The PDK used here is IHP SG13G2 with a modified .lib file: the timing, capacitance and power values were changed, while the .lef, .gds and wire RC files are unchanged. All results below are for the modified .lib, and differ from what the original PDK gives.

**src/rtl/cpu_run_ctrl.sv**
```systemverilog
// rtl/cpu_run_ctrl.sv - CPU run/stall/pipeline-reset controller
//
// Owns the CPU run state (idle, wait-calib, free run, N-instruction step),
// merges the external stall sources into one global stall with per-stage
// delayed copies, and generates a pipeline-reset pulse with a delayed chain.
//
// Optional feature macro: CPU_RUN_CTRL_BKPT_EN (adds the breakpoint ports).
//
// Ports:
//   clk, rst_n              clock, asynchronous active-low reset
//   i_stall_src             external stall requests (OR-merged)
//   i_init_calib_complete   memory calibration done
//   i_cpu_start             start free run (pulse)
//   i_quit_cmd              stop CPU (pulse)
//   i_step_cmd, i_step_num  start a step run of i_step_num instructions
//   o_stall                 combinational global stall
//   o_stall_stg             o_stall delayed 1..PIPE_DEPTH cycles
//   o_stall_1shot           first cycle of a stall
//   o_stall_fin             first unstalled cycle after a stall
//   o_stall_fin2            one cycle after o_stall_fin
//   o_rst_pipe              registered pipeline-reset pulse
//   o_rst_pipe_stg          o_rst_pipe delayed 1..PIPE_DEPTH cycles
//   o_cpu_running           state is RUN or STEP
//   o_step_done             one-cycle pulse when a step run completes
//   i_bkpt_en, i_bkpt_addr, i_pc_id, o_bkpt_hit   (CPU_RUN_CTRL_BKPT_EN only)
module cpu_run_ctrl #(
    parameter int PIPE_DEPTH = 4,
    parameter int NSTALL     = 2,
    parameter int STEP_W     = 16
) (
    input  logic                  clk,
    input  logic                  rst_n,
    input  logic [NSTALL-1:0]     i_stall_src,
    input  logic                  i_init_calib_complete,
    input  logic                  i_cpu_start,
    input  logic                  i_quit_cmd,
    input  logic                  i_step_cmd,
    input  logic [STEP_W-1:0]     i_step_num,
`ifdef CPU_RUN_CTRL_BKPT_EN
    input  logic                  i_bkpt_en,
    input  logic [31:0]           i_bkpt_addr,
    input  logic [31:0]           i_pc_id,
    output logic                  o_bkpt_hit,
`endif
    output logic                  o_stall,
    output logic [PIPE_DEPTH-1:0] o_stall_stg,
    output logic                  o_stall_1shot,
    output logic                  o_stall_fin,
    output logic                  o_stall_fin2,
    output logic                  o_rst_pipe,
    output logic [PIPE_DEPTH-1:0] o_rst_pipe_stg,
    output logic                  o_cpu_running,
    output logic                  o_step_done
);

    typedef enum logic [1:0] {
        S_IDLE       = 2'd0,
        S_WAIT_CALIB = 2'd1,
        S_RUN        = 2'd2,
        S_STEP       = 2'd3
    } state_t;

    state_t                r_state;
    state_t                w_next_state;
    logic [STEP_W-1:0]     r_step_cnt;
    logic [PIPE_DEPTH-1:0] r_stall_stg;
    logic [PIPE_DEPTH-1:0] r_rst_pipe_stg;
    logic                  r_rst_pipe;
    logic                  r_step_done;

    logic w_running;
    logic w_stall;
    logic w_abort;
    logic w_break;
    logic w_rst_pipe_set;
    logic w_step_done_set;
    logic w_step_load;
    logic w_step_dec;

    assign w_running = (r_state == S_RUN) || (r_state == S_STEP);
    assign w_stall   = ~w_running | (|i_stall_src);
    // Loss of calibration is treated like a quit while the CPU is running.
    assign w_abort   = i_quit_cmd | ~i_init_calib_complete;

`ifdef CPU_RUN_CTRL_BKPT_EN
    // A break only takes effect on an instruction that actually advances.
    assign w_break = w_running & ~w_stall & i_bkpt_en & (i_pc_id == i_bkpt_addr);
`else
    assign w_break = 1'b0;
`endif

    always_ff @(posedge clk or negedge rst_n) begin
        if (!rst_n) begin
            r_state <= S_IDLE;
        end else begin
            r_state <= w_next_state;
        end
    end

    always_comb begin
        w_next_state    = r_state;
        w_rst_pipe_set  = 1'b0;
        w_step_done_set = 1'b0;
        w_step_load     = 1'b0;
        w_step_dec      = 1'b0;
        case (r_state)
            S_IDLE: begin
                if (!i_quit_cmd) begin
                    if (i_cpu_start) begin
                        if (i_init_calib_complete) begin
                            w_next_state   = S_RUN;
                            w_rst_pipe_set = 1'b1;
                        end else begin
                            w_next_state   = S_WAIT_CALIB;
                        end
                    end else if (i_step_cmd && i_init_calib_complete &&
                                 (i_step_num != '0)) begin
                        w_next_state   = S_STEP;
                        w_step_load    = 1'b1;
                        w_rst_pipe_set = 1'b1;
                    end
                end
            end
            S_WAIT_CALIB: begin
                if (i_quit_cmd) begin
                    w_next_state = S_IDLE;
                end else if (i_init_calib_complete) begin
                    w_next_state   = S_RUN;
                    w_rst_pipe_set = 1'b1;
                end
            end
            S_RUN: begin
                if (w_abort) begin
                    w_next_state   = S_IDLE;
                    w_rst_pipe_set = 1'b1;
                end else if (w_break) begin
                    w_next_state = S_IDLE;
                end
            end
            S_STEP: begin
                if (w_abort) begin
                    w_next_state   = S_IDLE;
                    w_rst_pipe_set = 1'b1;
                end else if (w_break) begin
                    w_next_state = S_IDLE;
                end else if (!w_stall) begin
                    w_step_dec = 1'b1;
                    // Normal completion keeps pipeline state: no rst_pipe here.
                    if (r_step_cnt == STEP_W'(1)) begin
                        w_next_state    = S_IDLE;
                        w_step_done_set = 1'b1;
                    end
                end
            end
            default: begin
                w_next_state = S_IDLE;
            end
        endcase
    end

    always_ff @(posedge clk or negedge rst_n) begin
        if (!rst_n) begin
            r_step_cnt     <= '0;
            r_stall_stg    <= '1;
            r_rst_pipe     <= 1'b0;
            r_rst_pipe_stg <= '0;
            r_step_done    <= 1'b0;
        end else begin
            if (w_step_load) begin
                r_step_cnt <= i_step_num;
            end else if (w_step_dec) begin
                r_step_cnt <= r_step_cnt - STEP_W'(1);
            end
            r_stall_stg    <= {r_stall_stg[PIPE_DEPTH-2:0], w_stall};
            r_rst_pipe     <= w_rst_pipe_set;
            r_rst_pipe_stg <= {r_rst_pipe_stg[PIPE_DEPTH-2:0], r_rst_pipe};
            r_step_done    <= w_step_done_set;
        end
    end

`ifdef CPU_RUN_CTRL_BKPT_EN
    logic r_bkpt_hit;

    always_ff @(posedge clk or negedge rst_n) begin
        if (!rst_n) begin
            r_bkpt_hit <= 1'b0;
        end else begin
            r_bkpt_hit <= w_break & ~w_abort;
        end
    end

    assign o_bkpt_hit = r_bkpt_hit;
`endif

    assign o_stall        = w_stall;
    assign o_stall_stg    = r_stall_stg;
    assign o_stall_1shot  = w_stall & ~r_stall_stg[0];
    assign o_stall_fin    = ~w_stall & r_stall_stg[0];
    assign o_stall_fin2   = ~r_stall_stg[0] & r_stall_stg[1];
    assign o_rst_pipe     = r_rst_pipe;
    assign o_rst_pipe_stg = r_rst_pipe_stg;
    assign o_cpu_running  = w_running;
    assign o_step_done    = r_step_done;

endmodule

```
**config.mk**
```make
export PLATFORM = ihp-sg13g2
export DESIGN_NAME = cpu_run_ctrl
export DESIGN_NICKNAME = d
export VERILOG_FILES = /design/src/rtl/cpu_run_ctrl.sv
export SDC_FILE = /design/constraint.sdc
export NUM_CORES = 1
export LEC_CHECK = 0
export BUFFER_PORTS_ARGS = -buffer_cell sg13g2_buf_2
export CAP_MARGIN = 0
export CORE_MARGIN = 17
export CORE_UTILIZATION = 45
export DETAILED_ROUTE_END_ITERATION = 7
export LIB_FILES = /design/modified/sg13g2_stdcell_typ_1p20V_25C.lib
export PLACE_DENSITY_LB_ADDON = 0.2
export SLEW_MARGIN = 10
export SYNTH_ARGS = -nofsm -noshare
export SYNTH_HDL_FRONTEND = slang
export SYNTH_SLANG_ARGS = --single-unit
```
**constraint.sdc**
```tcl
create_clock -name clk -period 3.3 [get_ports clk]
set_input_delay 0.165 -clock clk [delete_from_list [all_inputs] [get_ports clk]]
set_output_delay 0.165 -clock clk [all_outputs]
set_load 0.01 [all_outputs]
```
**ihp-sg13g2_excerpts/config.mk**
```make
# Excerpt of ihp-sg13g2/config.mk
# A value set with ?= is a default, which the design's own settings replace.
export DONT_USE_CELLS += \
sg13g2_lgcp_1 \
sg13g2_sighold \
sg13g2_slgcp_1 \
sg13g2_dfrbp_2
export IO_PLACER_V ?= Metal2
export IO_PLACER_H ?= Metal3
export MIN_ROUTING_LAYER    ?= Metal2
export MAX_ROUTING_LAYER    ?= Metal5
```
**ihp-sg13g2_excerpts/tech.lef**
```lef
# Excerpt of ihp-sg13g2/lef/sg13g2_tech.lef
LAYER Metal1
  TYPE ROUTING ;
  DIRECTION HORIZONTAL ;
  PITCH 0.42 ;
  WIDTH 0.16 ;
END Metal1
LAYER Metal2
  TYPE ROUTING ;
  DIRECTION VERTICAL ;
  PITCH 0.48 ;
  WIDTH 0.20 ;
END Metal2
LAYER Metal3
  TYPE ROUTING ;
  DIRECTION HORIZONTAL ;
  PITCH 0.42 ;
  WIDTH 0.20 ;
END Metal3
LAYER Metal4
  TYPE ROUTING ;
  DIRECTION VERTICAL ;
  PITCH 0.48 ;
  WIDTH 0.20 ;
END Metal4
LAYER Metal5
  TYPE ROUTING ;
  DIRECTION HORIZONTAL ;
  PITCH 0.42 ;
  WIDTH 0.20 ;
END Metal5
# Excerpt of ihp-sg13g2/lef/sg13g2_stdcell.lef
SITE CoreSite
  CLASS CORE ;
  SIZE 0.48 BY 3.78 ;
END CoreSite
```
**ihp-sg13g2_excerpts/setRC.tcl**
```tcl
# Excerpt of ihp-sg13g2/setRC.tcl
# Resistance in kohm and capacitance in pF, per um of wire. Final timing uses extracted values instead.
set_layer_rc -layer Metal2 -resistance 2.53519E-03 -capacitance 1.69121E-04
set_layer_rc -layer Metal3 -resistance 1.54329E-03 -capacitance 1.82832E-04
set_layer_rc -layer Metal4 -resistance 6.31424E-04 -capacitance 1.66454E-04
set_layer_rc -layer Metal5 -resistance 6.84051E-04 -capacitance 8.57431E-05
set_wire_rc -signal -resistance 2.07259E-03 -capacitance 1.73072E-04
set_wire_rc -clock -resistance 2.48603E-03 -capacitance 1.44812E-04
```
**ihp-sg13g2_excerpts/modified/cells.lib**
```liberty
/* modified .lib: these are not the original PDK's values */
/* Excerpt of the modified library that the flow read. It holds, for a selection of cell families,
   the type with the most total area after synthesis of run 1. It also covers part of the worst
   setup path after synthesis of run 1. Delay tables are given for some arcs of that path, cut to
   the rows and columns near its slews and loads. Where several tables fit an arc's edges, the
   slowest sets its delay; tables that set no delay on this path are left out. Further tables are
   examples, with their first few index points only. Everything else is left out. */
/* /design/modified/sg13g2_stdcell_typ_1p20V_25C.lib (modified) */
library (sg13g2_stdcell_typ_1p20V_25C) {
  delay_model : table_lookup;
  capacitive_load_unit (1,pf);
  leakage_power_unit : "1pW";
  time_unit : "1ns";
  voltage_unit : "1V";
  nom_voltage : 1.2;
  power_lut_template (POWER_7x7ds1) {
    variable_1 : input_transition_time;
    variable_2 : total_output_net_capacitance;
  }
  lu_table_template (TIMING_DELAY_7x7ds1) {
    variable_1 : input_net_transition;
    variable_2 : total_output_net_capacitance;
  }
  power_lut_template (passive_POWER_7x1ds1) {
    variable_1 : input_transition_time;
  }
  cell (sg13g2_a22oi_1) {
    area : 10.8486;
    cell_leakage_power : 208.298;
    pin (Y) {
      direction : "output";
      function : "!((A1*A2)+(B1*B2))";
      max_capacitance : 0.3;
      timing () {
        related_pin : "B1";
        timing_sense : negative_unate;
        timing_type : combinational;
        when : "(A1 * !A2)";
        cell_fall (TIMING_DELAY_7x7ds1) {
          index_1 ("0.0186, 0.0966, 0.174");
          index_2 ("0.001, 0.0234, 0.039");
          values ( \
            "0.0557911, 0.188183, 0.278948", \
            "0.0924049, 0.241081, 0.332903", \
            "0.114664, 0.285926, 0.382034" \
          );
        }
      }
    }
    pin (A1) {
      direction : "input";
      capacitance : 0.00307257;
    }
    pin (A2) {
      direction : "input";
      capacitance : 0.00306473;
    }
    pin (B1) {
      direction : "input";
      capacitance : 0.00300749;
    }
    pin (B2) {
      direction : "input";
      capacitance : 0.00298524;
    }
  }
  cell (sg13g2_and2_1) {
    area : 9.072;
    cell_leakage_power : 341.273;
    pin (X) {
      direction : "output";
      function : "(A*B)";
      max_capacitance : 0.3;
      timing () {
        related_pin : "A";
        timing_sense : positive_unate;
        timing_type : combinational;
        cell_rise (TIMING_DELAY_7x7ds1) {
          index_1 ("0.0186, 0.0966, 0.174");
          index_2 ("0.001, 0.0234");
          values ( \
            "0.0629826, 0.128328", \
            "0.0935628, 0.159833", \
            "0.11363, 0.180685" \
          );
        }
      }
    }
    pin (A) {
      direction : "input";
      capacitance : 0.00325448;
    }
    pin (B) {
      direction : "input";
      capacitance : 0.00324623;
    }
  }
  cell (sg13g2_buf_4) {
    area : 14.5152;
    cell_leakage_power : 495.91;
    pin (X) {
      direction : "output";
      function : "A";
      max_capacitance : 1.2;
      timing () {
        related_pin : "A";
        timing_sense : positive_unate;
        timing_type : combinational;
        cell_rise (TIMING_DELAY_7x7ds1) {
          index_1 ("0.0186, 0.0966, 0.174");
          index_2 ("0.001, 0.0936, 0.156");
          values ( \
            "0.0566902, 0.117178, 0.152395", \
            "0.0900496, 0.151483, 0.186518", \
            "0.113655, 0.177067, 0.211966" \
          );
        }
      }
    }
    pin (A) {
      direction : "input";
      capacitance : 0.00488684;
    }
  }
  cell (sg13g2_dfrbpq_1) {
    area : 48.9888;
    cell_leakage_power : 684.091;
    pin (Q) {
      direction : "output";
      function : "IQ";
      max_capacitance : 0.3;
      timing () {
        related_pin : "CLK";
        timing_sense : non_unate;
        timing_type : rising_edge;
        cell_rise (TIMING_DELAY_7x7ds1) {
          index_1 ("0.0186, 0.0966, 0.174");
          index_2 ("0.039, 0.0648");
          values ( \
            "0.35228, 0.447867", \
            "0.403168, 0.498279", \
            "0.437132, 0.532229" \
          );
        }
      }
    }
    pin (CLK) {
      direction : "input";
      capacitance : 0.00332362;
      internal_power () {
        rise_power (passive_POWER_7x1ds1) {
          index_1 ("0.0186, 0.0966, 0.174");
          values ( \
            "0.00994212, 0.00959445, 0.00961821" \
          );
        }
      }
    }
    pin (D) {
      direction : "input";
      capacitance : 0.00170354;
    }
    pin (RESET_B) {
      direction : "input";
      capacitance : 0.00610399;
    }
    ff (IQ,IQN) {
      clear : "RESET_B'";
      clocked_on : "CLK";
      next_state : "D";
    }
  }
  cell (sg13g2_inv_1) {
    area : 5.4432;
    cell_leakage_power : 80.6441;
    pin (Y) {
      direction : "output";
      function : "!(A)";
      max_capacitance : 0.3;
      timing () {
        related_pin : "A";
        timing_sense : negative_unate;
        timing_type : combinational;
        cell_rise (TIMING_DELAY_7x7ds1) {
          index_1 ("0.0186, 0.0966");
          index_2 ("0.001, 0.0234");
          values ( \
            "0.0285849, 0.118007", \
            "0.0553684, 0.177057" \
          );
        }
      }
    }
    pin (A) {
      direction : "input";
      capacitance : 0.00346961;
    }
  }
  cell (sg13g2_nand2_1) {
    area : 7.2576;
    cell_leakage_power : 195.802;
    pin (Y) {
      direction : "output";
      function : "!(A*B)";
      max_capacitance : 0.3;
      internal_power () {
        related_pin : "B";
        rise_power (POWER_7x7ds1) {
          index_1 ("0.0186, 0.0966");
          index_2 ("0.001, 0.0234");
          values ( \
            "0.00195651, 0.00210449", \
            "0.0018035, 0.00196796" \
          );
        }
      }
    }
    pin (A) {
      direction : "input";
      capacitance : 0.00421346;
    }
    pin (B) {
      direction : "input";
      capacitance : 0.00434806;
    }
  }
  cell (sg13g2_nand4_1) {
    area : 10.8864;
    pin (Y) {
      direction : "output";
      function : "!(A*B*C*D)";
      max_capacitance : 0.3;
      timing () {
        related_pin : "A";
        timing_sense : negative_unate;
        timing_type : combinational;
        cell_fall (TIMING_DELAY_7x7ds1) {
          index_1 ("0.174, 0.3294, 0.6408");
          index_2 ("0.0234, 0.039");
          values ( \
            "0.339074, 0.477661", \
            "0.406363, 0.551844", \
            "0.51337, 0.680697" \
          );
        }
      }
    }
    pin (A) {
      direction : "input";
      capacitance : 0.0041917;
    }
    pin (B) {
      direction : "input";
      capacitance : 0.0043951;
    }
    pin (C) {
      direction : "input";
      capacitance : 0.00442244;
    }
    pin (D) {
      direction : "input";
      capacitance : 0.00437904;
    }
  }
  cell (sg13g2_nor2_1) {
    area : 7.2576;
    cell_leakage_power : 121.898;
    pin (Y) {
      direction : "output";
      function : "!(A+B)";
      max_capacitance : 0.3;
    }
    pin (A) {
      direction : "input";
      capacitance : 0.00410492;
    }
    pin (B) {
      direction : "input";
      capacitance : 0.00394073;
    }
  }
  cell (sg13g2_nor4_2) {
    area : 21.7728;
    pin (Y) {
      direction : "output";
      function : "!(A+B+C+D)";
      max_capacitance : 0.6;
      timing () {
        related_pin : "B";
        timing_sense : negative_unate;
        timing_type : combinational;
        cell_rise (TIMING_DELAY_7x7ds1) {
          index_1 ("0.174, 0.3294, 0.6408");
          index_2 ("0.001, 0.0468");
          values ( \
            "0.121593, 0.351896", \
            "0.140249, 0.384914", \
            "0.162759, 0.443659" \
          );
        }
      }
    }
    pin (A) {
      direction : "input";
      capacitance : 0.00777449;
    }
    pin (B) {
      direction : "input";
      capacitance : 0.00771817;
    }
    pin (C) {
      direction : "input";
      capacitance : 0.00765728;
    }
    pin (D) {
      direction : "input";
      capacitance : 0.00747086;
    }
  }
  cell (sg13g2_o21ai_1) {
    area : 9.072;
    cell_leakage_power : 298.87;
    pin (Y) {
      direction : "output";
      function : "!((A1+A2)*B1)";
      max_capacitance : 0.3;
      timing () {
        related_pin : "B1";
        timing_sense : negative_unate;
        timing_type : combinational;
        when : "(!A1 * A2)";
        cell_rise (TIMING_DELAY_7x7ds1) {
          index_1 ("0.0966, 0.174, 0.3294");
          index_2 ("0.001, 0.0234, 0.039");
          values ( \
            "0.056491, 0.166399, 0.22677", \
            "0.0706389, 0.207298, 0.272614", \
            "0.0906905, 0.272981, 0.352483" \
          );
        }
      }
      internal_power () {
        related_pin : "B1";
        rise_power (POWER_7x7ds1) {
          index_1 ("0.0186, 0.0966, 0.174");
          index_2 ("0.001, 0.0234");
          values ( \
            "0.00271004, 0.00353186", \
            "0.00246462, 0.00315416", \
            "0.00270189, 0.00292268" \
          );
        }
      }
    }
    pin (A1) {
      direction : "input";
      capacitance : 0.00512476;
    }
    pin (A2) {
      direction : "input";
      capacitance : 0.00507771;
    }
    pin (B1) {
      direction : "input";
      capacitance : 0.00487864;
    }
  }
  cell (sg13g2_or2_1) {
    area : 9.072;
    cell_leakage_power : 259.663;
    pin (X) {
      direction : "output";
      function : "(A+B)";
      max_capacitance : 0.3;
      timing () {
        related_pin : "A";
        timing_sense : positive_unate;
        timing_type : combinational;
        cell_rise (TIMING_DELAY_7x7ds1) {
          index_1 ("0.0186, 0.0966");
          index_2 ("0.001, 0.0234, 0.039");
          values ( \
            "0.0614397, 0.133352, 0.180694", \
            "0.101948, 0.174431, 0.22183" \
          );
        }
      }
    }
    pin (A) {
      direction : "input";
      capacitance : 0.00320937;
    }
    pin (B) {
      direction : "input";
      capacitance : 0.00298626;
    }
  }
  cell (sg13g2_xor2_1) {
    area : 14.5152;
    cell_leakage_power : 399.205;
    pin (X) {
      direction : "output";
      function : "(A^B)";
      max_capacitance : 0.3;
      timing () {
        related_pin : "A";
        timing_sense : non_unate;
        timing_type : combinational;
        cell_rise (TIMING_DELAY_7x7ds1) {
          index_1 ("0.0186, 0.0966");
          index_2 ("0.001, 0.0234");
          values ( \
            "0.0651861, 0.21164", \
            "0.096947, 0.248381" \
          );
        }
      }
    }
    pin (A) {
      direction : "input";
      capacitance : 0.00804338;
    }
    pin (B) {
      direction : "input";
      capacitance : 0.00718985;
    }
  }
}
```
# results with the modified .lib
# Yosys cells after proc, flatten, opt, wreduce, memory -nomap -nowiden
# Cells that the tools add are included.
[totals]
memories = 0
inputBits = 24
latch_bits = 0
register_bits = 28
ramBits = 0
mem_bits_ro = 0
wordCells = 65
[op_classes]
div_mod_pow = 0
reduce_logical = 9
shifts = 0
muxes = 30
n_mul = 0
magnitude_cmp = 0
n_addsub = 1
eq_ne = 10
n_bitwise = 9
[op_table]
columns = ["cell", "count"]
rows = [
  ["two-way mux 16 bit", 2],
  ["two-way mux 2 bit", 10],
  ["== test 16 x 1 -> 1 bit (second input constant)", 1],
  ["two-way mux 1 bit", 16],
  ["nonzero test 16 bit", 1],
  ["subtractor 16 x 1 -> 16 bit (second input constant)", 1],
  ["!= test 3 bit (second input constant)", 3],
  ["one-hot mux 2 bit (4 select lines)", 1],
  ["AND reduction 6 bit", 1],
  ["== test 2 bit (second input constant)", 2],
  ["!= test 2 bit (second input constant)", 2],
  ["inverter 1 bit", 4],
  ["OR reduction 2 bit", 2],
  ["AND 1 bit", 3],
  ["!= test 3 x 2 -> 1 bit (second input constant)", 1],
  ["one-hot mux 1 bit (3 select lines)", 1],
  ["== test 2 x 1 -> 1 bit (second input constant)", 1],
  ["logical AND 1 bit", 2],
  ["zero test 2 bit", 1],
  ["OR 1 bit", 2],
  ["nonzero test 2 bit", 1],
  ["logical OR 1 bit", 1],
]

# Logic depth before layout (Yosys ltp)
# Gate-level depths: netlist of run 1.
[depth]
ltp_word = 9
depth_mapped = 7

# Worst setup path after synthesis of run 1
# OpenSTA, ideal clock, no wires.
[synth_timing]
path_kind = "reg-to-reg"
from = "register r_state[1]"
to = "register r_step_cnt[14]"
t_arrival_ps = 1159
setup_ps = 175
path_stages_with_launch = 5
slack_ps = 1966
synth_period_minus_slack_ps = 1334
required_ps = 3125
cell_sequence = "dfrbpq_1 -> nand4_1 -> nor4_2 -> a22oi_1 -> o21ai_1"
[synth_via]
elab_chain_len = 8
word_cells_on_any_way = 12
[synth_lines]
columns = ["element", "line_no", "rtl"]
rows = [
  ["start, declared", "63", "state_t r_state;"],
  ["start signal, assigned", "96", "r_state <= w_next_state;"],
  ["== test 2 bit, on equally long branches", "80, 106", ""],
  ["logical OR 1 bit", "80", "assign w_running = (r_state == S_RUN) || (r_state == S_STEP);"],
  ["inverter 1 bit", "81", "assign w_stall = ~w_running | (|i_stall_src);"],
  ["OR 1 bit", "81", ""],
  ["two-way mux 1 bit", "146", "end else if (!w_stall) begin"],
  ["two-way mux 1 bit", "141", "if (w_abort) begin"],
  ["two-way mux 1 bit", "106", "case (r_state)"],
  ["nonzero test 2 bit (no source line)", "n/a", ""],
  ["end signal, assigned", "170", "r_step_cnt <= i_step_num;"],
  ["end signal, assigned", "172", "r_step_cnt <= r_step_cnt - STEP_W'(1);"],
  ["end, declared", "65", "logic [STEP_W-1:0] r_step_cnt;"],
]
# Parallel ways exist; a longest one is shown, timed or not.
# A chain may end at the register's enable or synchronous reset.

# Worst setup path after layout of run 1
[layout_timing]
from = "input port i_step_num[10]"
to = "register r_step_cnt[12]"
[layout_via]
elab_chain_len = 7
word_cells_on_any_way = 8
[layout_lines]
columns = ["element", "line_no", "rtl"]
rows = [
  ["start, declared", "38", "input logic [STEP_W-1:0] i_step_num,"],
  ["nonzero test 16 bit (*)", "117", "(i_step_num != '0)) begin"],
  ["logical AND 1 bit (*)", "116", "end else if (i_step_cmd && i_init_calib_complete &&"],
  ["two-way mux 1 bit (*)", "116", ""],
  ["two-way mux 1 bit (*)", "109", "if (i_cpu_start) begin"],
  ["two-way mux 1 bit (*)", "108", "if (!i_quit_cmd) begin"],
  ["two-way mux 1 bit (*)", "106", ""],
  ["two-way mux 16 bit / nonzero test 2 bit (equally long branches)", "n/a", ""],
]
# Mark *: on every way between the ends. The rest lies on a longest branch, timed or not.

# The excerpt's cells in the synthesized netlist of run 1
[synth_cell_usage]
columns = ["cell_type", "count", "total_area_um2"]
rows = [
  ["dfrbpq_1", 28, 1371.7],
  ["o21ai_1", 14, 127.0],
  ["nand2_1", 16, 116.1],
  ["nor2_1", 16, 116.1],
  ["a22oi_1", 10, 108.5],
  ["inv_1", 12, 65.3],
  ["nor4_2", 3, 65.3],
  ["nand4_1", 3, 32.7],
  ["buf_4", 2, 29.0],
  ["and2_1", 3, 27.2],
  ["or2_1", 3, 27.2],
  ["xor2_1", 1, 14.5],
  ["other types (17)", 47, 504.4],
  ["all cells", 158, 2605.1],
]

# Cell delays on the worst setup path before layout of run 1
# OpenSTA, ideal clock, no wires.
[synth_launch]
path_kind = "reg-to-reg"
launch_clock_arrival_ns = 0.0000
[synth_path_arcs]
columns = ["cell_type", "pins", "edge_in_out", "input_slew_ns", "fanout", "output_load_pF", "arc_delay_ns", "out_arrival_ns"]
rows = [
  ["dfrbpq_1", "CLK to Q", "rise to rise", 0.0000, 9, 0.0434, 0.3567, 0.3567],
  ["nand4_1", "A to Y", "rise to fall", 0.2440, 5, 0.0259, 0.3919, 0.7485],
  ["nor4_2", "B to Y", "fall to rise", 0.3695, 4, 0.0134, 0.2107, 0.9592],
  ["a22oi_1", "B1 to Y", "rise to fall", 0.1628, 1, 0.0047, 0.1395, 1.0987],
  ["o21ai_1", "B1 to Y", "fall to rise", 0.1009, 1, 0.0017, 0.0607, 1.1595],
]
[synth_path_end]
t_arrival_ns = 1.1595
required_ns = 3.1253
slack_ns = 1.9658

# results with the modified .lib
==> flow_summary.toml, run 1 <==
[grt]
gr-usage-metal2_pct = 17.5
use_metal3_pct = 9.76
grt_use_metal4_pct = 0
grt-busiest-layer = "Metal2"
globalRouteTotalUtil_pct = 6.57
first_pass_grt_wire_length_microns = 8830
grt_antenna_before_repair = 0
pin_count_of_the_biggest_net_entering_global_routing = 9
overflow = 0
number_of_global_route_vias_before_repair = 1366

[synthesis]
synth_seq_cells = 28
synth_cells = 158
synth_seq_area_share_pct = 52.7
synth.avg_cell_area_sq_um = 16.5
synth_cell_types = 29
synth_fp_nets = 182
yosysTopAreaCellShare_pct = 52.7
yosys_most_used_dff = "sg13g2_dfrbpq_1"
synth_warnings = 1
yosys.area.top_type = "sg13g2_dfrbpq_1"
synth_area_leaders = "sg13g2_dfrbpq_1, sg13g2_o21ai_1, sg13g2_nand2_1, sg13g2_nor2_1, sg13g2_a22oi_1"
cell_area_after_synthesis_sq_um = 2610

[place]
number_of_port_buffers = 38
place_hpwl_microns = 4420
placed_cells_incl_taps = 201
place.gp.congestion = 0.507
placement_setup_slack_ps = 1540

[detailed_routing]
drtAntennaViolNets = 0
avgViaCountPerCell = 6.41
drt_pass1_iterations = 4
remaining_drc_errors = 0
route.detailed.wl_per_inst_microns = 26.1
route.final.wire_length_microns = 5370
drtIter0Drc = 119
via_count = 1320

[final_layout]
layout.cells.most_common_list = "sg13g2_buf_2, sg13g2_dfrbpq_1, sg13g2_nand2_1, sg13g2_nor2_1, sg13g2_o21ai_1"
n_antenna_cell = 0
layout.cells.non_filler = 206
most_common_cell_after_layout_fill_and_taps_aside = "sg13g2_buf_2"
syn2layout_area_growth_pct = 16.1
fin_nets = 232
layout-drive-gt1-share_pct = 24.8

[clock_network]
clkSlewWorstSetupHoldPaths_ps = 40
hold_buf_count_cts = 0
cts_buffer_depth = 2
post-cts-setup-buffers = 0
htreeDepth = 2
cts-root-buf = "sg13g2_buf_4"
cts_tree = "done"
clkSinkCount = 28
cts_inserted_buffers = 5
cts.repair.resized = 0
worstSkewPairLatency_ps = 160

[timing]
timing_hold_violations_final = 0
final_max_slew_viol_count = 0
timing_worst_slew_pin_value_ps = 536
drv_fanout = 0
post_route_clock_period_utilization_pct = 49.8
fmaxAchievable_mhz = 609
slew-limit-headroom_pct = 78.6
finalCriticalPeriod_ps = 1640
setup_viol_count_final = 0
totalNegativeSetupSlack_ps = 0
post-route-worst-setup-slack_ps = 1660
timing.clock.skew_ps = 4.22
grt_setup_unrepaired = "false"

[setup_path]
timing.critical_path.from = "i_step_num[10]"
path_class = "input pin to flip-flop"
worstPathRequired_ps = 3260
critical_path_peak_fanout = 7
timing.rr.start = "r_state[0]"
worstSetupStartpointType = "input pin"
endpoint_arrival_time_on_the_critical_path_ps = 1600
worstSetupEndpointType = "flip-flop"

[pwr]
leak_uw = 0.350
vdd_drop_max_mv = 1.93
power.density_nw_per_um2 = 266

[floorplan]
die_h_microns = 110
die_width_microns = 110
floorplan.core_area_sq_um = 5410
top_level_ports = 39
die_area_sq_um = 12100
rows = 19
tap_cells = 0
initial_core_util_pct = 48.1

[status]
outcome = "finished, final reports clean"

[min_path]
worstHoldStart = "i_step_num[7]"
holdCritPathClass = "input pin to flip-flop"

[run]
cap_violations = 0
## critical path, stage by stage
cell            delay [ps]
sg13g2_buf_2            50
sg13g2_nor4_1          220
sg13g2_nand4_1         410
sg13g2_a21oi_2         350
sg13g2_buf_1           200
sg13g2_a22oi_1         140
sg13g2_o21ai_1          70
## Yosys cell counts, types with 2 or more instances
library cell,instances
sg13g2_or2_1,3
sg13g2_a21oi_1,7
sg13g2_dfrbpq_1,28
sg13g2_nor2b_1,3
sg13g2_inv_1,12
sg13g2_nor3_1,3
sg13g2_buf_4,2
sg13g2_o21ai_1,14
sg13g2_a22oi_1,10
sg13g2_nor4_2,3
sg13g2_nand2_1,16
sg13g2_nand3b_1,2
sg13g2_nor4_1,9
sg13g2_nand4_1,3
sg13g2_and2_1,3
sg13g2_nor2_1,16
sg13g2_buf_2,2
sg13g2_a221oi_1,2
sg13g2_nor2_2,2
sg13g2_nand3_1,9
## path summary, 6_finish.rpt
path	end	slack (ps)	depth (start not counted)
max reg2reg	r_step_cnt[7]	1710	5
max	r_step_cnt[12]	1660	7
min in group asynchronous	o_rst_pipe	230	1
min	r_step_cnt[7]	220	3
min reg2reg	o_rst_pipe_stg[2]	280	0
max in group asynchronous	r_step_cnt[5]	2590	3
## stage by stage
step           util, %  total power (uW)  area [sq um]  hold WS [ps]
2_1_floorplan        -               586          2610           264
5_1_grt           55.9               840          3020           223
4_1_cts           55.9               808          3020           202
3_3_place_gp      54.5               635          2950           266
3_5_place_dp      54.5               639          2950           267
6_report          55.9               804          3020           219
## sequential cells by signal, indices dropped and copies added, names as in the netlist
signal / cells
r_step_cnt: 16
o_rst_pipe: 1
o_stall_stg: 4
o_rst_pipe_stg: 4
r_state: 2
o_step_done: 1
## layout make-up
type	count	area [sq um]
fill	309	2390
sequential	28	1370
multi-input combinational	113	1100
timing repair buffer	48	417
clock buffer	5	72.6
inverter	12	65.3
## report_power, final
part,internal (uW),total [uW],switching [uW]
logic,57.4,120,62.3
registers,476,516,40.2
clock network,93.0,169,75.4
total,626,804,178
## cells by family after synthesis
family	Yosys count	share of synthesized area [%]
buf+inv	17	5.22
compound gates	34	13.1
flops	28	52.7
simple gates	78	28.4
xor+xnor	1	0.557
## per-layer routing
metal	part of all wire (%)	routed length, microns
Metal2	53	2850
Metal5	0	0
Metal4	3.6	191
Metal3	43	2320
No activity file was read; power rests on OpenSTA's default activity.
==> run 2: changes to the inputs <==
--- a/config.mk
+++ b/config.mk
@@ -5,6 +5,7 @@
 export SDC_FILE = /design/constraint.sdc
 export NUM_CORES = 1
 export LEC_CHECK = 0
+export ABC_AREA = 1
 export BUFFER_PORTS_ARGS = -buffer_cell sg13g2_buf_2
 export CAP_MARGIN = 0
 export CORE_MARGIN = 17
==> constraint.sdc (replaced) <==
create_clock -name clk -period 1.3 [get_ports clk]
set_input_delay 0.065 -clock clk [delete_from_list [all_inputs] [get_ports clk]]
set_output_delay 0.065 -clock clk [all_outputs]
set_load 0.01 [all_outputs]
# results with the modified .lib
==> run 2 against run 1 <==
Against the previous run: utilization up 2.0 points; cell count grew 42%; critical path depth unchanged; largest cell class is now multi-input gates; largest power group unchanged.
==> flow_summary.toml, run 2 <==
[final_layout]
layout.cells.non_filler = 292
n_antenna_cell = 0
fin_nets = 318
max_flop_register = "r_step_cnt"
layout.cells.most_common_list = "sg13g2_nor2_1, sg13g2_buf_2, sg13g2_buf_1"
layout-drive-gt1-share_pct = 30.5
syn2layout_area_growth_pct = 23.9
most_common_cell_after_layout_fill_and_taps_aside = "sg13g2_nor2_1"
largest_register_ff_count = 16

[min_path]
holdCritPathClass = "input pin to flip-flop"
holdPathStages = 3

[timing]
holdWs_ps = 88.5
timing_hold_violations_final = 0
totalNegativeSetupSlack_ps = 0
fmaxAchievable_mhz = 831
slew-limit-headroom_pct = 91.0
grt_setup_unrepaired = "true"
finalCriticalPeriod_ps = 1200
post-route-worst-setup-slack_ps = 96.7
post_route_clock_period_utilization_pct = 92.6
final_max_slew_viol_count = 0
drv_fanout = 0
timing_worst_slew_pin_value_ps = 226
timing.clock.skew_ps = 6.16
setup_viol_count_final = 0

[floorplan]
initial_core_util_pct = 46.7
tap_cells = 0
die_h_microns = 116
die_area_sq_um = 13400
floorplan.core_area_sq_um = 6440
rows = 21
top_level_ports = 39
die_width_microns = 116

[grt]
pin_count_of_the_biggest_net_entering_global_routing = 9
first_pass_grt_wire_length_microns = 8730
globalRouteTotalUtil_pct = 5.68
number_of_global_route_vias_before_repair = 1469
grt_antenna_before_repair = 0
overflow = 0

[clock_network]
cts_inserted_buffers = 5
hold_buf_count_cts = 0
worstSkewPairLatency_ps = 160
clkSlewWorstSetupHoldPaths_ps = 40
htreeDepth = 2
cts_tree = "done"
cts-root-buf = "sg13g2_buf_4"
cts_buffer_depth = 2
clkSinkCount = 28

[pwr]
power.density_nw_per_um2 = 916
leak_uw = 0.395
vdd_drop_max_mv = 7.42

[detailed_routing]
drtAntennaViolNets = 0
remaining_drc_errors = 0
drt_pass1_iterations = 4
via_count = 1489
avgViaCountPerCell = 5.10
drtIter0Drc = 47
route.final.wire_length_microns = 5500
route.detailed.wl_per_inst_microns = 18.8

[synthesis]
commonest_cells_in_the_netlist = "sg13g2_nor2_1, sg13g2_dfrbpq_1, sg13g2_nand2_1"
synth.most_common_cell = "sg13g2_nor2_1"
yosys_most_used_dff = "sg13g2_dfrbpq_1"
synth_cell_types = 28
cell_area_after_synthesis_sq_um = 3010
synth_area_leaders = "sg13g2_dfrbpq_1, sg13g2_nor2_1, sg13g2_nand2_1, sg13g2_nor3_1, sg13g2_nand2_2"
yosys.area.top_type = "sg13g2_dfrbpq_1"
synth_seq_cells = 28
synth_warnings = 1
synth_fp_nets = 239
synth.avg_cell_area_sq_um = 14.0
synth_cells = 215
synth_seq_area_share_pct = 45.6
yosysTopAreaCellShare_pct = 45.6

[setup_path]
cp_slowest_stage_delay_ps = 290
worstSetupStartpointType = "flip-flop"
worstPathCellList = "nor2_1, nand2_1, nor3_2, buf_4, buf_1, nand2_1, nand3_1"
endpoint_arrival_time_on_the_critical_path_ps = 1200
reg2reg_depth = 7
worstPathRequired_ps = 1300
most_frequent_cell_on_the_critical_path = "sg13g2_nand2_1"
path_class = "flip-flop to flip-flop"
worstSetupEndpointType = "flip-flop"
critical_path_peak_fanout = 8
critPathSlowestCell = "sg13g2_dfrbpq_2"

[place]
place_hpwl_microns = 4440
place.gp.congestion = 0.478
placement_setup_slack_ps = 20.0
placed_cells_incl_taps = 281
number_of_port_buffers = 38

[run]
cap_violations = 0

[status]
outcome = "finished, final reports clean"
[run 2: cell types whose count changed in the layout (fill, tap and decap cells not counted), sizes merged, moves of 4 or more]
cell    change
a22oi      -10
buf        +27
inv        +11
nand2      +22
nand2b      +4
nand3b      +4
nor2       +34
nor2b       +9
nor3       +12
nor4        -9
o21ai       -9
xnor2       +4
[run 2: layer usage]
metal | global-route usage [%] | wire (microns) | share of wire [%] | vias up
Metal5 | 0 | 0 | 0 | -
Metal4 | 0 | 68 | 1.2 | 0
Metal3 | 8.22 | 2250 | 41 | 15
Metal2 | 15.5 | 3180 | 58 | 620
Metal1 | - | - | - | 854
[run 2: metrics by stage]
step,power [uW],area [sq um],utilization [%]
4_1_cts,3310,3620,56.3
3_5_place_dp,2870,3550,55.1
5_1_grt,3620,3730,57.9
2_1_floorplan,2400,3010,-
3_3_place_gp,2850,3550,55.1
6_report,3420,3730,57.9
[run 2: repair_timing]
item	4_1_cts	5_1_grt
cloned	0	0
setup buffers	0	6
resized for setup	1	18
endpoints found under the hold margin	0	0
endpoints found under the setup margin	1	13
pin swaps	0	8
[run 2: area by class of cell]
type	count	area, sq um
Fill cell	382	2710
Multi-Input combinational cell	161	1490
Sequential cell	28	1380
Timing Repair Buffer	75	642
Inverter	23	140
Clock buffer	5	72.6
[run 2: final timing paths]
path / startpoint / endpoint / slack, ps
worst max-delay path: r_state[1] / r_step_cnt[3] / 100
worst min-delay path: i_step_num[7] / r_step_cnt[7] / 90
worst max register to register: r_state[1] / r_step_cnt[3] / 100
worst min register to register: o_rst_pipe_stg[2] / o_rst_pipe_stg[3] / 280
max in group asynchronous: rst_n / r_step_cnt[8] / 840
min in group asynchronous: rst_n / o_stall_stg[3] / 160
[run 2: worst max-delay path, delay by kind of cell (launching register included)]
| kind | cells | cell delay [ps] |
|---|---|---|
| AND/OR/NAND/NOR | 5 | 530 |
| flip-flops | 1 | 290 |
| buffers and inverters | 2 | 240 |
[run 2: report_power, final]
part / switching (uW) / internal, uW
Combinational: 665 / 686
Clock: 193 / 236
Sequential: 168 / 1470
[run 2: cells by family after synthesis]
group | count (synthesis) | share of synthesized area (%)
buffers and inverters | 26 | 6.03
AND/OR/NAND/NOR | 143 | 41.5
XOR/XNOR | 6 | 2.89
flip-flops | 28 | 45.6
multiplexers | 1 | 0.603
AO/OA/AOI/OAI | 11 | 3.44
==> run 3: changes to the inputs <==
==> constraint.sdc (replaced) <==
create_clock -name clk -period 1.45 [get_ports clk]
set_input_delay 0.0725 -clock clk [delete_from_list [all_inputs] [get_ports clk]]
set_output_delay 0.0725 -clock clk [all_outputs]
set_load 0.01 [all_outputs]
# results with the modified .lib
==> run 3 against run 2 <==
Against the previous run: maximum frequency decreased by 9.8%; worst setup slack improved by 19 ps; register-to-register slack improved by 20 ps; cell area decreased by 6.0%; largest power group unchanged; non-clock buffer count decreased by 21; clock-buffer cell count unchanged; clock skew about the same; cell count decreased by 7.2%; global-route usage increased by 0.23 points; utilization decreased by 3.5 points; critical path type unchanged.
==> flow_summary.toml, run 3 (synthesis results as in run 2) <==
[pwr]
pwr-share-clk_pct = 13.6
leak_uw = 0.424
vdd_drop_max_mv = 9.26
power.switching_fraction_pct = 30.4
share_seq_of_total_power_pct = 51.9
p_int_uw = 2000
switching_power_uw = 874
combinational_group_share_of_total_power_pct = 34.5
power.density_nw_per_um2 = 819

[timing]
slew-limit-headroom_pct = 89.9
timing.clock.skew_ps = 6.23
setup_viol_count_final = 0
fmaxAchievable_mhz = 750
grt_setup_unrepaired = "false"
totalNegativeSetupSlack_ps = 0
timing_worst_slew_pin_value_ps = 252
timing_hold_violations_final = 0
drv_fanout = 0
post_route_clock_period_utilization_pct = 92.0
finalCriticalPeriod_ps = 1330
final_max_slew_viol_count = 0

[clock_network]
cts_inserted_buffers = 5
worstSkewPairLatency_ps = 160
htreeDepth = 2
clkSlewWorstSetupHoldPaths_ps = 40
cts_tree = "done"
clkSinkCount = 28
hold_buf_count_cts = 0
cts_buffer_depth = 2
cts-root-buf = "sg13g2_buf_4"

[setup_path]
timing.rr.start = "r_step_cnt[9]"
worstSetupStartpointType = "flip-flop"
worstSetupEndpointType = "flip-flop"
critical_path_peak_fanout = 5
timing.critical_path.from = "r_step_cnt[9]"
reg2reg_depth = 9
ff2ff_setup_slack_ps = 120
endpoint_arrival_time_on_the_critical_path_ps = 1340
path_class = "flip-flop to flip-flop"
worstPathRequired_ps = 1460
timing.rr.end = "r_step_cnt[15]"

[final_layout]
most_common_cell_after_layout_fill_and_taps_aside = "sg13g2_nor2_1"
fin_nets = 297
max_flop_register = "r_step_cnt"
n_antenna_cell = 0
final_cell_area_sq_um = 3510
layout-drive-gt1-share_pct = 25.8
syn2layout_area_growth_pct = 16.5
layout.cells.most_common_list = "sg13g2_nor2_1, sg13g2_buf_2, sg13g2_nand2_1"
largest_register_ff_count = 16

[min_path]
holdCritPathClass = "input pin to flip-flop"
min_to = "r_step_cnt[7]"
holdPathStages = 3
worstHoldStart = "i_step_num[7]"

[floorplan]
tap_cells = 0
floorplan.core_area_sq_um = 6440
rows = 21
die_width_microns = 116
initial_core_util_pct = 46.7
die_h_microns = 116
top_level_ports = 39
die_area_sq_um = 13400

[place]
number_of_port_buffers = 38
place.gp.congestion = 0.483
place_hpwl_microns = 4490
placed_area_sq_um = 3420

[grt]
pin_count_of_the_biggest_net_entering_global_routing = 9
grt_antenna_before_repair = 0
globalRouteTotalUtil_pct = 5.90
overflow = 0
first_pass_grt_wire_length_microns = 9100
number_of_global_route_vias_before_repair = 1542

[status]
outcome = "finished, final reports clean"

[run]
cap_violations = 0

[detailed_routing]
route.final.wire_length_microns = 5550
avgViaCountPerCell = 5.42
remaining_drc_errors = 0
drtAntennaViolNets = 0
route.detailed.wl_per_inst_microns = 20.5
via_count = 1470
drtIter0Drc = 69
drt_pass1_iterations = 4
[run 3: worst max-delay path: stages, from the launching register on]
cell and delay (ps):
sg13g2_dfrbpq_1 300, sg13g2_nor2_1 130, sg13g2_nand2_1 160, sg13g2_nand2b_2 220
sg13g2_nor3_2 120, sg13g2_inv_2 70, sg13g2_nor2_1 60, sg13g2_nor2_1 40
sg13g2_nand2_1 50, sg13g2_nand2_1 60
[run 3: how the worst max path moves through the flow]
stage                          end  depth (start not counted)
detailed placement   r_step_cnt[7]                          9
CTS                  r_step_cnt[0]                          7
finish              r_step_cnt[15]                          9
floorplan            r_step_cnt[6]                          9
global route            r_state[1]                          9
global placement     r_step_cnt[0]                          7
[run 3: per-layer routing]
layer	vias up	global-route usage, %	wire [microns]	part of all wire (%)
Metal1	813	-	-	-
Metal2	635	15.9	3170	57
Metal3	22	8.64	2290	41
Metal4	0	0	91	1.6
Metal5	-	0	0	0
[run 3: area by class of cell]
type / instances / area (sq um)
Clock buffer: 5 / 72.6
Fill cell: 385 / 2930
Inverter: 23 / 140
Multi-Input combinational cell: 161 / 1460
Sequential cell: 28 / 1380
Timing Repair Buffer: 54 / 463
[run 3: power groups by stage]
stage,logic (uW),clock network [uW],registers [uW]
2_1_floorplan,660,0,1490
3_3_place_gp,976,0,1490
3_5_place_dp,982,0,1500
4_1_cts,986,395,1490
5_1_grt,1090,425,1520
6_report,991,391,1490
[run 3: stage by stage]
step | utilization (%) | hold WS [ps] | setup slack [ps] | total power, uW | cells
floorplan | - | 195 | 186 | 2150 | 215
global placement | 53.1 | 263 | 110 | 2470 | 264
detailed placement | 53.1 | 269 | 111 | 2480 | 264
CTS | 54.2 | 92.6 | 104 | 2870 | 269
global route | 54.5 | 92.1 | 2.30 | 3040 | 271
finish | 54.5 | 95.9 | 116 | 2870 | 271
[run 3: what timing repair did]
action                     4_1_cts  5_1_grt
setup endpoints to repair        0        4
setup buffers                    0        2
resized for setup                0        2
